**src/rtl/brq_mem_arbiter.sv**
```systemverilog
// brq_mem_arbiter: shares one single-port SRAM between IF and LSU, LSU first,
// with a starvation bound that forces an IF grant after MaxStarve denials.
module brq_mem_arbiter #(
  parameter int DataWidth = 32,
  parameter int AddrWidth = 15,
  parameter int MaxStarve = 4
) (
  input  logic                   brq_clk,
  input  logic                   brq_rst,
  input  logic                   if_req,
  input  logic [AddrWidth-1:0]   if_addr,
  output logic                   if_gnt,
  output logic                   if_rvalid,
  output logic [DataWidth-1:0]   if_rdata,
  input  logic                   lsu_req,
  input  logic                   lsu_we,
  input  logic [DataWidth/8-1:0] lsu_be,
  input  logic [AddrWidth-1:0]   lsu_addr,
  input  logic [DataWidth-1:0]   lsu_wdata,
  output logic                   lsu_gnt,
  output logic                   lsu_rvalid,
  output logic [DataWidth-1:0]   lsu_rdata,
  output logic                   mem_en,
  output logic                   mem_we,
  output logic [DataWidth/8-1:0] mem_be,
  output logic [AddrWidth-1:0]   mem_addr,
  output logic [DataWidth-1:0]   mem_wdata,
  input  logic [DataWidth-1:0]   mem_rdata
);
  typedef enum logic [1:0] {R_IDLE, R_IF, R_LSU_RD, R_LSU_WR} resp_e;
  resp_e state, state_next;
  logic [3:0] starve_cnt;
  logic force_if;
  assign force_if = starve_cnt == 4'(MaxStarve);
  assign lsu_gnt = lsu_req && !(force_if && if_req);
  assign if_gnt = if_req && !lsu_gnt;
  assign mem_en = lsu_gnt || if_gnt;
  assign mem_we = lsu_gnt && lsu_we;
  assign mem_be = lsu_gnt ? lsu_be : (if_gnt ? '1 : '0);
  assign mem_addr = lsu_gnt ? lsu_addr : (if_gnt ? if_addr : '0);
  assign mem_wdata = lsu_gnt ? lsu_wdata : '0;
  always_ff @(posedge brq_clk or negedge brq_rst) begin
    if (!brq_rst) begin
      state <= R_IDLE;
      starve_cnt <= '0;
    end else begin
      state <= state_next;
      starve_cnt <= (!if_req || if_gnt) ? '0 : (force_if ? starve_cnt : starve_cnt + 4'd1);
    end
  end
  // the response slot always reflects the access issued in the previous cycle
  always_comb begin
    state_next = R_IDLE;
    if (if_gnt) state_next = R_IF;
    else if (lsu_gnt) state_next = lsu_we ? R_LSU_WR : R_LSU_RD;
  end
  assign if_rvalid = state == R_IF;
  assign if_rdata = if_rvalid ? mem_rdata : '0;
  assign lsu_rvalid = state == R_LSU_RD || state == R_LSU_WR;
  assign lsu_rdata = state == R_LSU_RD ? mem_rdata : '0;
endmodule

```
**config.mk**
```make
export PLATFORM = asap7
export DESIGN_NAME = brq_mem_arbiter
export DESIGN_NICKNAME = d
export VERILOG_FILES = /design/src/rtl/brq_mem_arbiter.sv
export SDC_FILE = /design/constraint.sdc
export NUM_CORES = 1
export LEC_CHECK = 0
export BUFFER_PORTS_ARGS = -buffer_cell BUFx2_ASAP7_75t_R
export CORE_MARGIN = 1
export CORE_UTILIZATION = 33
export CORNER = BC
export CTS_BUF_LIST = BUFx8_ASAP7_75t_R
export DETAILED_ROUTE_END_ITERATION = 8
export GPL_TIMING_DRIVEN = 0
export PLACE_DENSITY = 0.85
export SYNTH_ARGS = -nofsm -noshare
export SYNTH_HDL_FRONTEND = slang
export SYNTH_SLANG_ARGS = --single-unit
```
**constraint.sdc**
```tcl
# times in ps, capacitances in fF
create_clock -name brq_clk -period 217 [get_ports brq_clk]
set_clock_uncertainty 5 [all_clocks]
set_input_delay 54.25 -clock brq_clk [delete_from_list [all_inputs] [get_ports brq_clk]]
set_output_delay 54.25 -clock brq_clk [all_outputs]
set_load 5 [all_outputs]
```
==> results.sh, run 1 <==
export IMPL_ff_latch_area_um2=2.274
export IMPL_power_frac_clock_pct=20.0
export IMPL_viasPerCell=6.175
export IMPL_rows=27
export IMPL_reg2reg_from="starve_cnt[0]"
export IMPL_die_h_um=9.575
export IMPL_hold_class="input pin to asynchronous set/reset pin"
export IMPL_area_growth_pct=108.5
export IMPL_num_antenna_cells=0
export IMPL_dp_hpwl_um=772.5
export IMPL_clk_latency_ps=31
export IMPL_fill_cells=305
export IMPL_wl_m3_um=368
export IMPL_wl_m2_um=252
export IMPL_p_per_area_nw_per_um2=9928
export IMPL_grt_usage_pct=11.28
export IMPL_synth_cells=190
export IMPL_drt_antenna_violating_nets=0
export IMPL_numCtsBuffers=3
export IMPL_grt_util_m3_pct=20.11
export IMPL_min_period_ps=250.1
export IMPL_peakVddDrop_v=0.002746
export IMPL_htreeDepth=1
export IMPL_required_ps=158
export IMPL_die_area_um2=91.68
export IMPL_finalSetupTns_ps=-1589
export IMPL_place_ws_ps=-14.37
export IMPL_crit_fanout=10
export IMPL_top_usage_layer="M3"
export IMPL_root_buffer="BUFx8"
export IMPL_port_buffers=222
export IMPL_startpoint="starve_cnt[0]"
export IMPL_power_switching_uw=168.7
export IMPL_synth_cell_types=22
export IMPL_cp_end_kind="output port"
export IMPL_ys_seq_elements=6
export IMPL_path_class="flip-flop to output port"
export IMPL_grt_max_degree=11
export IMPL_dr_pass1_iters=4
export IMPL_die_w_um=9.575
export IMPL_dr_wl_m4_um=219
export IMPL_p_total_uw=392.0
export IMPL_rsz0062_at_grt="yes"
export IMPL_multi_input_area_um2=14.08
export IMPL_swShare_pct=43.02
export IMPL_grt_use_m2_pct=19.98
export IMPL_p_int_uw=223.3
export IMPL_routed_via_count=2964
export IMPL_start_util_pct=34.61
export IMPL_cts_sinks=6
export IMPL_drc=0
export IMPL_ys_seq_area_share_pct=12.01
export IMPL_grt_overflow=0
export IMPL_slew_violations=0
export IMPL_p_seq_share_pct=7.8
export IMPL_yosysWarnings=1
export IMPL_p_leak_uw=0.02695
export IMPL_pin_count=224
export IMPL_tightest_slew_ps=33.61
export IMPL_setup_viol=54
export IMPL_violations="negative setup slack"
export IMPL_drt_iter0_drc=93
export IMPL_use_m4_pct=10.20
export IMPL_setup_slack_ps=-33.14
export IMPL_worstSetupStartpointType="flip-flop"
export IMPL_final_period_utilization_pct=115.3
export IMPL_first_global_vias=2793
export IMPL_cts_tree="built"
export IMPL_final_util_pct=72.16
export IMPL_gp_congestion=0.5932
export IMPL_cap_violations=0
export IMPL_outcome="finished with violations"
export IMPL_fin_nets=531
export IMPL_hold_viol=0
export IMPL_pwr_share_comb_pct=72.2
export IMPL_syn_avg_cell_area_um2=0.09968
export IMPL_max_freq_ghz=3.998
export IMPL_arrival_ps=191
export IMPL_clk_pin_slew_worst_paths_ps=7
export IMPL_drt_wl_total_um=912
export IMPL_clock_path_buffers=2
export IMPL_drive_above_1_share_pct=67.84
export IMPL_slew_limit_headroom_pct=89.50
export IMPL_coreArea_um2=54.72
export IMPL_grt_pass1_wl_um=1325
export IMPL_syn_area_um2=18.94
export IMPL_cts_hold_buf=0
export IMPL_wl_per_cell_um=1.900
[worst paths after layout]
kind / to / slack (ps) / cells after the start
worst max-delay path: mem_wdata[10] / -33 / 5
worst min-delay path: starve_cnt[3] / 15 / 1
worst max register to register: starve_cnt[3] / 63 / 4
worst min register to register: starve_cnt[2] / 55 / 2
max in group asynchronous: state[1] / 183 / 1
min in group brq_clk: state[0] / 34 / 2
[layout by cell type (no fill, tap or decap), types with 2 or more instances in the layout]
cell         netlist  layout
BUFx8              0       3
TIEHIx1            1       6
AO22x1             5       3
DFFASRHQNx1        6       6
BUFx2             23     183
INVx2              1       2
AND3x1            99      99
BUFx3              3      63
AO22x2             0       2
INVx1              5       3
AO32x1            15      15
BUFx6f             2      10
AND2x2            19      18
[logic make-up after synthesis]
| logic type | Yosys count | share of synthesized area (%) |
|---|---|---|
| XOR/XNOR | 2 | 1.694 |
| flip-flops | 6 | 12.01 |
| buffers and inverters | 35 | 13.86 |
| AO/OA/AOI/OAI | 22 | 14.55 |
| other | 1 | 0.2309 |
| AND/OR/NAND/NOR | 124 | 57.66 |
[worst max-delay path, cell delays in order, from the launching register on]
cell	delay [ps]
DFFASRHQNx1	49
NAND2x1	9
OR4x2	40
BUFx3	24
AND3x1	16
BUFx2	20
[layout make-up]
class	instances	share of cell area, %
Timing Repair Buffer	228	44.50
Inverter	6	0.8493
Tap cell	54	3.988
Buffer	29	7.238
Clock buffer	3	1.329
Sequential cell	6	5.761
Multi-Input combinational cell	148	35.67
Tie cell	6	0.6647
[through the flow]
step	hold WS, ps	cells	cell area [µm²]
after floorplan	32.35	195	19.16
after global placement	51.95	471	36.92
after detailed placement	52.02	471	36.92
final	14.66	480	39.48
after global routing	15.28	480	39.48
after CTS	14.78	480	38.97
[state kept, by name, indices dropped and copies added (netlist names)]
register and count:
state 2, starve_cnt 4
[Yosys cell counts]
master | instances | area [µm²]
BUFx6f | 2 | 0.2916
TIEHIx1 | 1 | 0.04374
BUFx4f | 1 | 0.1166
OR2x2 | 1 | 0.08748
INVx1 | 5 | 0.2187
DFFASRHQNx1 | 6 | 2.274
XNOR2x2 | 1 | 0.1604
AO22x1 | 5 | 0.6561
OAI21x1 | 1 | 0.1166
AO32x1 | 15 | 1.750
AND4x1 | 1 | 0.1021
AND5x1 | 1 | 0.1166
BUFx2 | 23 | 1.677
OR4x2 | 1 | 0.1166
BUFx3 | 3 | 0.2624
NAND2x1 | 1 | 0.08748
AO31x2 | 1 | 0.2333
AND2x2 | 19 | 1.662
OR3x1 | 1 | 0.08748
INVx2 | 1 | 0.05832
AND3x1 | 99 | 8.661
XOR2x2 | 1 | 0.1604
[power by group through the flow]
stage	Sequential (µW)	Clock [µW]	Combinational, µW
2_1_floorplan	31.6	0	159
3_3_place_gp	31.9	0	260
3_5_place_dp	31.9	0	261
4_1_cts	30.5	79.3	277
5_1_grt	30.7	82.0	290
6_report	30.6	78.5	283
[layer usage]
| metal | share of wire, % | vias to the layer above |
|---|---|---|
| M1 | - | 1165 |
| M2 | 28 | 1367 |
| M3 | 40 | 341 |
| M4 | 24 | 91 |
| M5 | 7.9 | 0 |
| M6 | 0 | 0 |
| M7 | 0 | - |
[repair_timing]
item / 4_1_cts / 5_1_grt
setup buffers: 5 / 0
gates resized for setup: 54 / 32
endpoints found under the setup margin: 114 / 113
gates cloned: 1 / 0
pin swaps: 5 / 1
Note: power is estimated with default switching activity, not from simulation.
==> run 2, diff against run 1 <==
--- a/config.mk
+++ b/config.mk
@@ -13,6 +13,7 @@
 export DETAILED_ROUTE_END_ITERATION = 8
 export GPL_TIMING_DRIVEN = 0
 export PLACE_DENSITY = 0.85
+export REMOVE_ABC_BUFFERS = 1
 export SYNTH_ARGS = -nofsm -noshare
 export SYNTH_HDL_FRONTEND = slang
 export SYNTH_SLANG_ARGS = --single-unit
==> run 2 against run 1 <==
Against the previous run:
- largest power group unchanged
- critical endpoint is now mem_wdata[2]
- global-route usage rose by 1.6 points
- critical path depth did not move
- maximum frequency rose by 3.5%
- combinational power rose by 3%
- largest cell class unchanged
- clock power barely moved
- the run still ends with negative setup slack unresolved
==> results.sh, run 2 (same netlist as run 1, synthesis figures left out) <==
export IMPL_cts_hold_buf=0
export IMPL_max_freq_ghz=4.140
export IMPL_routed_via_count=3153
export IMPL_area_growth_pct=113.5
export IMPL_reg_top3="starve_cnt: 4 flops, state: 2 flops"
export IMPL_p_total_uw=400.0
export IMPL_slew_limit_headroom_pct=80.82
export IMPL_p_leak_uw=0.02808
export IMPL_die_w_um=9.575
export IMPL_slew_violations=0
export IMPL_dr_pass1_iters=4
export IMPL_drt_antenna_violating_nets=0
export IMPL_grt_overflow=0
export IMPL_startpoint="starve_cnt[0]"
export IMPL_grt_usage_pct=12.87
export IMPL_rows=27
export IMPL_dp_hpwl_um=747.7
export IMPL_drt_wl_total_um=1028
export IMPL_cap_violations=0
export IMPL_arrival_ps=182
export IMPL_final_cell_mix="BUFx2 (137), AND3x1 (99), BUFx3 (96), AND2x2 (16), AO32x1 (15)"
export IMPL_drc=0
export IMPL_die_h_um=9.575
export IMPL_cp_end_kind="output port"
export IMPL_first_global_vias=2923
export IMPL_clock_path_buffers=2
export IMPL_crit_chain="NAND2x2 > OR4x2 > BUFx6f > AND3x1 > BUFx3"
export IMPL_setup_slack_ps=-24.57
export IMPL_drt_iter0_drc=57
export IMPL_slowest_delay_ps=48
export IMPL_clk_latency_ps=31
export IMPL_worstSetupStartpointType="flip-flop"
export IMPL_tightest_slew_ps=61.38
export IMPL_grt_max_degree=61
export IMPL_numCtsBuffers=3
export IMPL_outcome="finished with violations"
export IMPL_viasPerCell=6.652
export IMPL_path_class="flip-flop to output port"
export IMPL_drive_above_1_share_pct=67.62
export IMPL_final_common_cell="BUFx2"
export IMPL_fin_nets=525
export IMPL_hold_class="input pin to asynchronous set/reset pin"
export IMPL_rsz0062_at_grt="yes"
export IMPL_crit_fanout=8
export IMPL_die_area_um2=91.68
export IMPL_setup_viol=54
export IMPL_fill_cells=269
export IMPL_cts_tree="built"
export IMPL_port_buffers=223
export IMPL_start_util_pct=34.61
export IMPL_root_buffer="BUFx8"
export IMPL_peakVddDrop_v=0.002453
export IMPL_coreArea_um2=54.72
export IMPL_largest_register="starve_cnt"
export IMPL_largest_reg_flops=4
export IMPL_clk_pin_slew_worst_paths_ps=7
export IMPL_pin_count=224
export IMPL_wl_per_cell_um=2.169
export IMPL_num_antenna_cells=0
export IMPL_violations="negative setup slack"
export IMPL_required_ps=158
export IMPL_place_ws_ps=-125.1
export IMPL_grt_pass1_wl_um=1472
export IMPL_regToRegSetupSlack_ps=51
export IMPL_p_per_area_nw_per_um2=9894
export IMPL_cts_sinks=6
export IMPL_reg2reg_from="starve_cnt[0]"
export IMPL_crit_path_top_delay_cell="DFFASRHQNx1"
export IMPL_min_period_ps=241.6
export IMPL_htreeDepth=1
export IMPL_hold_viol=0
export IMPL_gp_congestion=0.6116
export IMPL_final_period_utilization_pct=111.3
[run 2: changes by cell type in the layout (fill, tap and decap cells not counted), sizes merged]
cell / change
BUF: -14
AO31: +3
INV: +1
OR4: +4
[run 2: layout make-up]
type / instances / area [µm²] / area share, %
multi-input combinational: 155 / 15.38 / 38.05
clock buffer: 3 / 0.5249 / 1.298
inverter: 6 / 0.4811 / 1.190
sequential: 6 / 2.274 / 5.626
timing repair buffer: 243 / 19.84 / 49.08
tie: 6 / 0.2624 / 0.6491
timing repair inverter: 1 / 0.08748 / 0.2164
tap: 54 / 1.575 / 3.895
[run 2: power breakdown]
group	switching, µW	internal [µW]
Combinational	156	135
Sequential	1.35	29.2
Clock	16.6	62.1
Total	174	226
[run 2: path summary, 6_finish.rpt]
path | end | cells past startpoint
setup / recovery | mem_wdata[2] | 5
min in group brq_clk | state[0] | 2
hold reg to reg | starve_cnt[3] | 3
hold / removal | starve_cnt[1] | 1
max in group asynchronous | starve_cnt[3] | 1
setup reg to reg | starve_cnt[3] | 5
[run 2: worst max-delay path, delay by kind of cell (launching register included)]
kind	cells	cell delay [ps]
and+or+nand+nor	3	65
DFF	1	48
buffers and inverters	2	35
[run 2: timing repair]
action	4_1_cts	5_1_grt
pin swaps	28	17
endpoints found under the setup margin	121	115
gates cloned	7	2
resized for setup	116	5
setup buffers	15	4
[run 2: per-stage QoR]
stage               util, %  setup TNS [ps]  instance area [µm²]  instances  hold WS [ps]
floorplan                 -           -6253                16.81        166         32.35
global placement      63.31          -11395                34.64        443         51.87
detailed placement    63.31          -11439                34.64        443         52.25
CTS                   72.58           -1024                39.72        468         15.02
global route          73.89           -1249                40.43        474         15.73
finish                73.89           -1070                40.43        474         14.90
[run 2: per-layer routing]
layer / GRT usage [%] / wire [µm] / vias to the layer above
M7: 0 / 0 / -
M6: 0 / 0 / 0
M5: 4.942 / 55 / 0
M4: 13.87 / 257 / 76
M3: 23.41 / 435 / 379
M2: 21.68 / 279 / 1524
M1: - / - / 1174
==> run 3, diff against run 2 <==
--- a/config.mk
+++ b/config.mk
@@ -5,14 +5,17 @@
 export SDC_FILE = /design/constraint.sdc
 export NUM_CORES = 1
 export LEC_CHECK = 0
+export ABC_AREA = 1
 export BUFFER_PORTS_ARGS = -buffer_cell BUFx2_ASAP7_75t_R
+export CELL_PAD_IN_SITES_DETAIL_PLACEMENT = 0
+export CELL_PAD_IN_SITES_GLOBAL_PLACEMENT = 1
 export CORE_MARGIN = 1
-export CORE_UTILIZATION = 33
+export CORE_UTILIZATION = 21
 export CORNER = BC
 export CTS_BUF_LIST = BUFx8_ASAP7_75t_R
 export DETAILED_ROUTE_END_ITERATION = 8
 export GPL_TIMING_DRIVEN = 0
-export PLACE_DENSITY = 0.85
+export PLACE_DENSITY_LB_ADDON = 0.1
 export REMOVE_ABC_BUFFERS = 1
 export SYNTH_ARGS = -nofsm -noshare
 export SYNTH_HDL_FRONTEND = slang
==> run 3 against run 2 <==
Against the previous run:
- the flow still finishes with violations (negative setup slack)
- combinational power is 19% higher
- cell area is 16% higher
- maximum frequency is 4.9% lower
- register-to-register slack worse by 9.7 ps
- sequential power hardly changed
- core utilization is 25 points lower
- critical path depth is 3 higher
- worst setup slack worse by 12 ps
- largest cell class unchanged
- sequential share of layout area is 0.79 points lower
- area after synthesis is 9.3% higher
==> results.sh, run 3 <==
export IMPL_ys_async_sr_fraction_pct=100.0
export IMPL_cts_sinks=6
export IMPL_clk_latency_ps=31
export IMPL_crit_fanout=6
export IMPL_dr_wl_m4_um=205
export IMPL_start_util_pct=21.55
export IMPL_synthFlopType="DFFASRHQNx1"
export IMPL_final_cell_mix="BUFx2 (110), BUFx3 (98), AND3x1 (66), AND2x2 (27), NAND2x1 (26)"
export IMPL_grt_overflow=0
export IMPL_p_per_area_nw_per_um2=9713
export IMPL_arrival_ps=195
export IMPL_viasPerCell=5.395
export IMPL_final_common_cell="BUFx2"
export IMPL_gp_congestion=0.5636
export IMPL_numCtsBuffers=3
export IMPL_die_h_um=11.93
export IMPL_r2r_end="state[0]"
export IMPL_first_global_vias=2787
export IMPL_wl_m3_um=372
export IMPL_synth_top_area_cell="AND3x1"
export IMPL_cts_hold_buf=0
export IMPL_wl_per_cell_um=1.833
export IMPL_ys_seq_area_share_pct=10.99
export IMPL_reg_top3="starve_cnt: 4 flops, state: 2 flops"
export IMPL_drt_wl_total_um=957
export IMPL_slew_limit_headroom_pct=86.40
export IMPL_hold_class="input pin to asynchronous set/reset pin"
export IMPL_yosysWarnings=1
export IMPL_largest_register="starve_cnt"
export IMPL_grt_max_degree=33
export IMPL_p_leak_uw=0.03530
export IMPL_peakVddDrop_v=0.002342
export IMPL_p_total_uw=456.4
export IMPL_required_ps=158
export IMPL_die_w_um=11.93
export IMPL_max_freq_ghz=3.939
export IMPL_clk_pin_slew_worst_paths_ps=7
export IMPL_coreArea_um2=96.05
export IMPL_syn_avg_cell_area_um2=0.1005
export IMPL_min_period_ps=253.9
export IMPL_grt_pass1_wl_um=1341
export IMPL_cts_tree="built"
export IMPL_largest_reg_flops=4
export IMPL_worstSetupStartpointType="flip-flop"
export IMPL_violations="negative setup slack"
export IMPL_reg2regPathDepth=8
export IMPL_ys_seq_elements=6
export IMPL_rsz0062_at_grt="yes"
export IMPL_dp_hpwl_um=743.1
export IMPL_synth_most_common_cell="AND3x1"
export IMPL_path_class="flip-flop to output port"
export IMPL_cp_end_kind="output port"
export IMPL_fin_nets=555
export IMPL_grt_usage_pct=7.331
export IMPL_tightest_slew_ps=43.51
export IMPL_cap_violations=0
export IMPL_setup_slack_ps=-36.90
export IMPL_drc=0
export IMPL_drt_iter0_drc=65
export IMPL_htreeDepth=1
export IMPL_synth_cell_types=17
export IMPL_hold_viol=0
export IMPL_netlist_area_leader_share_pct=27.89
export IMPL_setup_viol=54
export IMPL_routed_via_count=2816
export IMPL_area_growth_pct=127.0
export IMPL_endpoint="mem_addr[6]"
export IMPL_final_period_utilization_pct=117.0
export IMPL_drive_above_1_share_pct=72.22
export IMPL_rows=36
export IMPL_root_buffer="BUFx8"
export IMPL_synth_cells=206
export IMPL_dr_pass1_iters=4
export IMPL_num_antenna_cells=0
export IMPL_slew_violations=0
export IMPL_reg2reg_from="starve_cnt[0]"
export IMPL_final_util_pct=48.92
export IMPL_wl_m2_um=279
export IMPL_port_buffers=223
export IMPL_drt_antenna_violating_nets=0
export IMPL_syn_area_um2=20.70
export IMPL_pin_count=224
export IMPL_clock_path_buffers=2
export IMPL_synth_common_cells="AND3x1 (66), AND2x2 (33), NAND2x1 (32), NAND2x2 (19), BUFx2 (16)"
export IMPL_synth_area_leaders="AND3x1 (28%), AND2x2 (14%), NAND2x1 (14%), NAND2x2 (13%), DFFASRHQNx1 (11%)"
export IMPL_outcome="finished with violations"
export IMPL_die_area_um2=142.3
export IMPL_regToRegSetupSlack_ps=41
export IMPL_startpoint="starve_cnt[0]"
export IMPL_fill_cells=558
[run 3: layer usage]
metal | share of wire, % | global-route usage [%]
M2 | 29 | 12.55
M3 | 39 | 13.17
M4 | 21 | 7.334
M7 | 0 | 0
M6 | 0 | 0
M5 | 10 | 3.484
[run 3: repair_timing]
action                                 4_1_cts  5_1_grt
cloned                                       4        6
resized for setup                          127       82
pin swaps                                   41       16
setup buffers                               17        2
endpoints found under the hold margin        0        0
setup endpoints to repair                  121      118
[run 3: final cells by class]
cell class | count | area [µm²] | area share [%]
tie cells | 6 | 0.2624 | 0.5585
flip-flops and latches | 6 | 2.274 | 4.840
repair buffers | 251 | 23.77 | 50.57
clock buffers | 3 | 0.5249 | 1.117
repair inverters | 4 | 0.2916 | 0.6205
inverters | 13 | 0.8894 | 1.893
well taps | 72 | 2.100 | 4.468
multi-input cells | 167 | 16.88 | 35.93
[run 3: worst max-delay path, stage by stage, from the launching register on]
cell and delay, ps:
DFFASRHQNx1 44, BUFx3 18, AND2x4 14, NAND2x2 7
AOI21x1 17, BUFx10 27, NAND2x2 12, NAND2x2 7
BUFx6f 14
[run 3: power breakdown]
part           total (µW)  switching, µW  leakage [µW]  internal, µW
sequential           30.9           1.68      0.000645          29.2
clock                78.2           16.0      0.000457          62.1
combinational         347            178        0.0342           169
[run 3: through the flow]
step,instance area [µm²],hold slack (ps),setup slack [ps],setup TNS [ps],cells
finish,46.99,15.42,-36.90,-1698,522
global route,46.99,16.25,-43.82,-2017,522
floorplan,19.32,32.35,-116.2,-9762,192
detailed placement,38.52,47.06,-128.2,-11109,490
global placement,37.67,46.45,-161.5,-15382,487
CTS,44.18,15.36,-35.52,-1669,514
[run 3: how the worst min path moves through the flow]
stage / from / endpoint / slack, ps
finish: brq_rst / starve_cnt[2] / 15
global route: brq_rst / starve_cnt[2] / 16
CTS: brq_rst / starve_cnt[2] / 15
detailed placement: starve_cnt[0] / starve_cnt[0] / 47
global placement: starve_cnt[0] / starve_cnt[0] / 46
floorplan: brq_rst / starve_cnt[0] / 32
[run 3: logic make-up (layout without fill, tap and decap cells)]
family	count (synthesis)	count (layout)	share of synthesized area, %
xor gates and xnor gates	2	2	1.549
and+or+nand+nor	158	158	72.68
AOI/OAI and AO/OA	7	7	3.944
DFF	6	6	10.99
other	1	6	0.2113
buffers and inverters	32	271	10.63
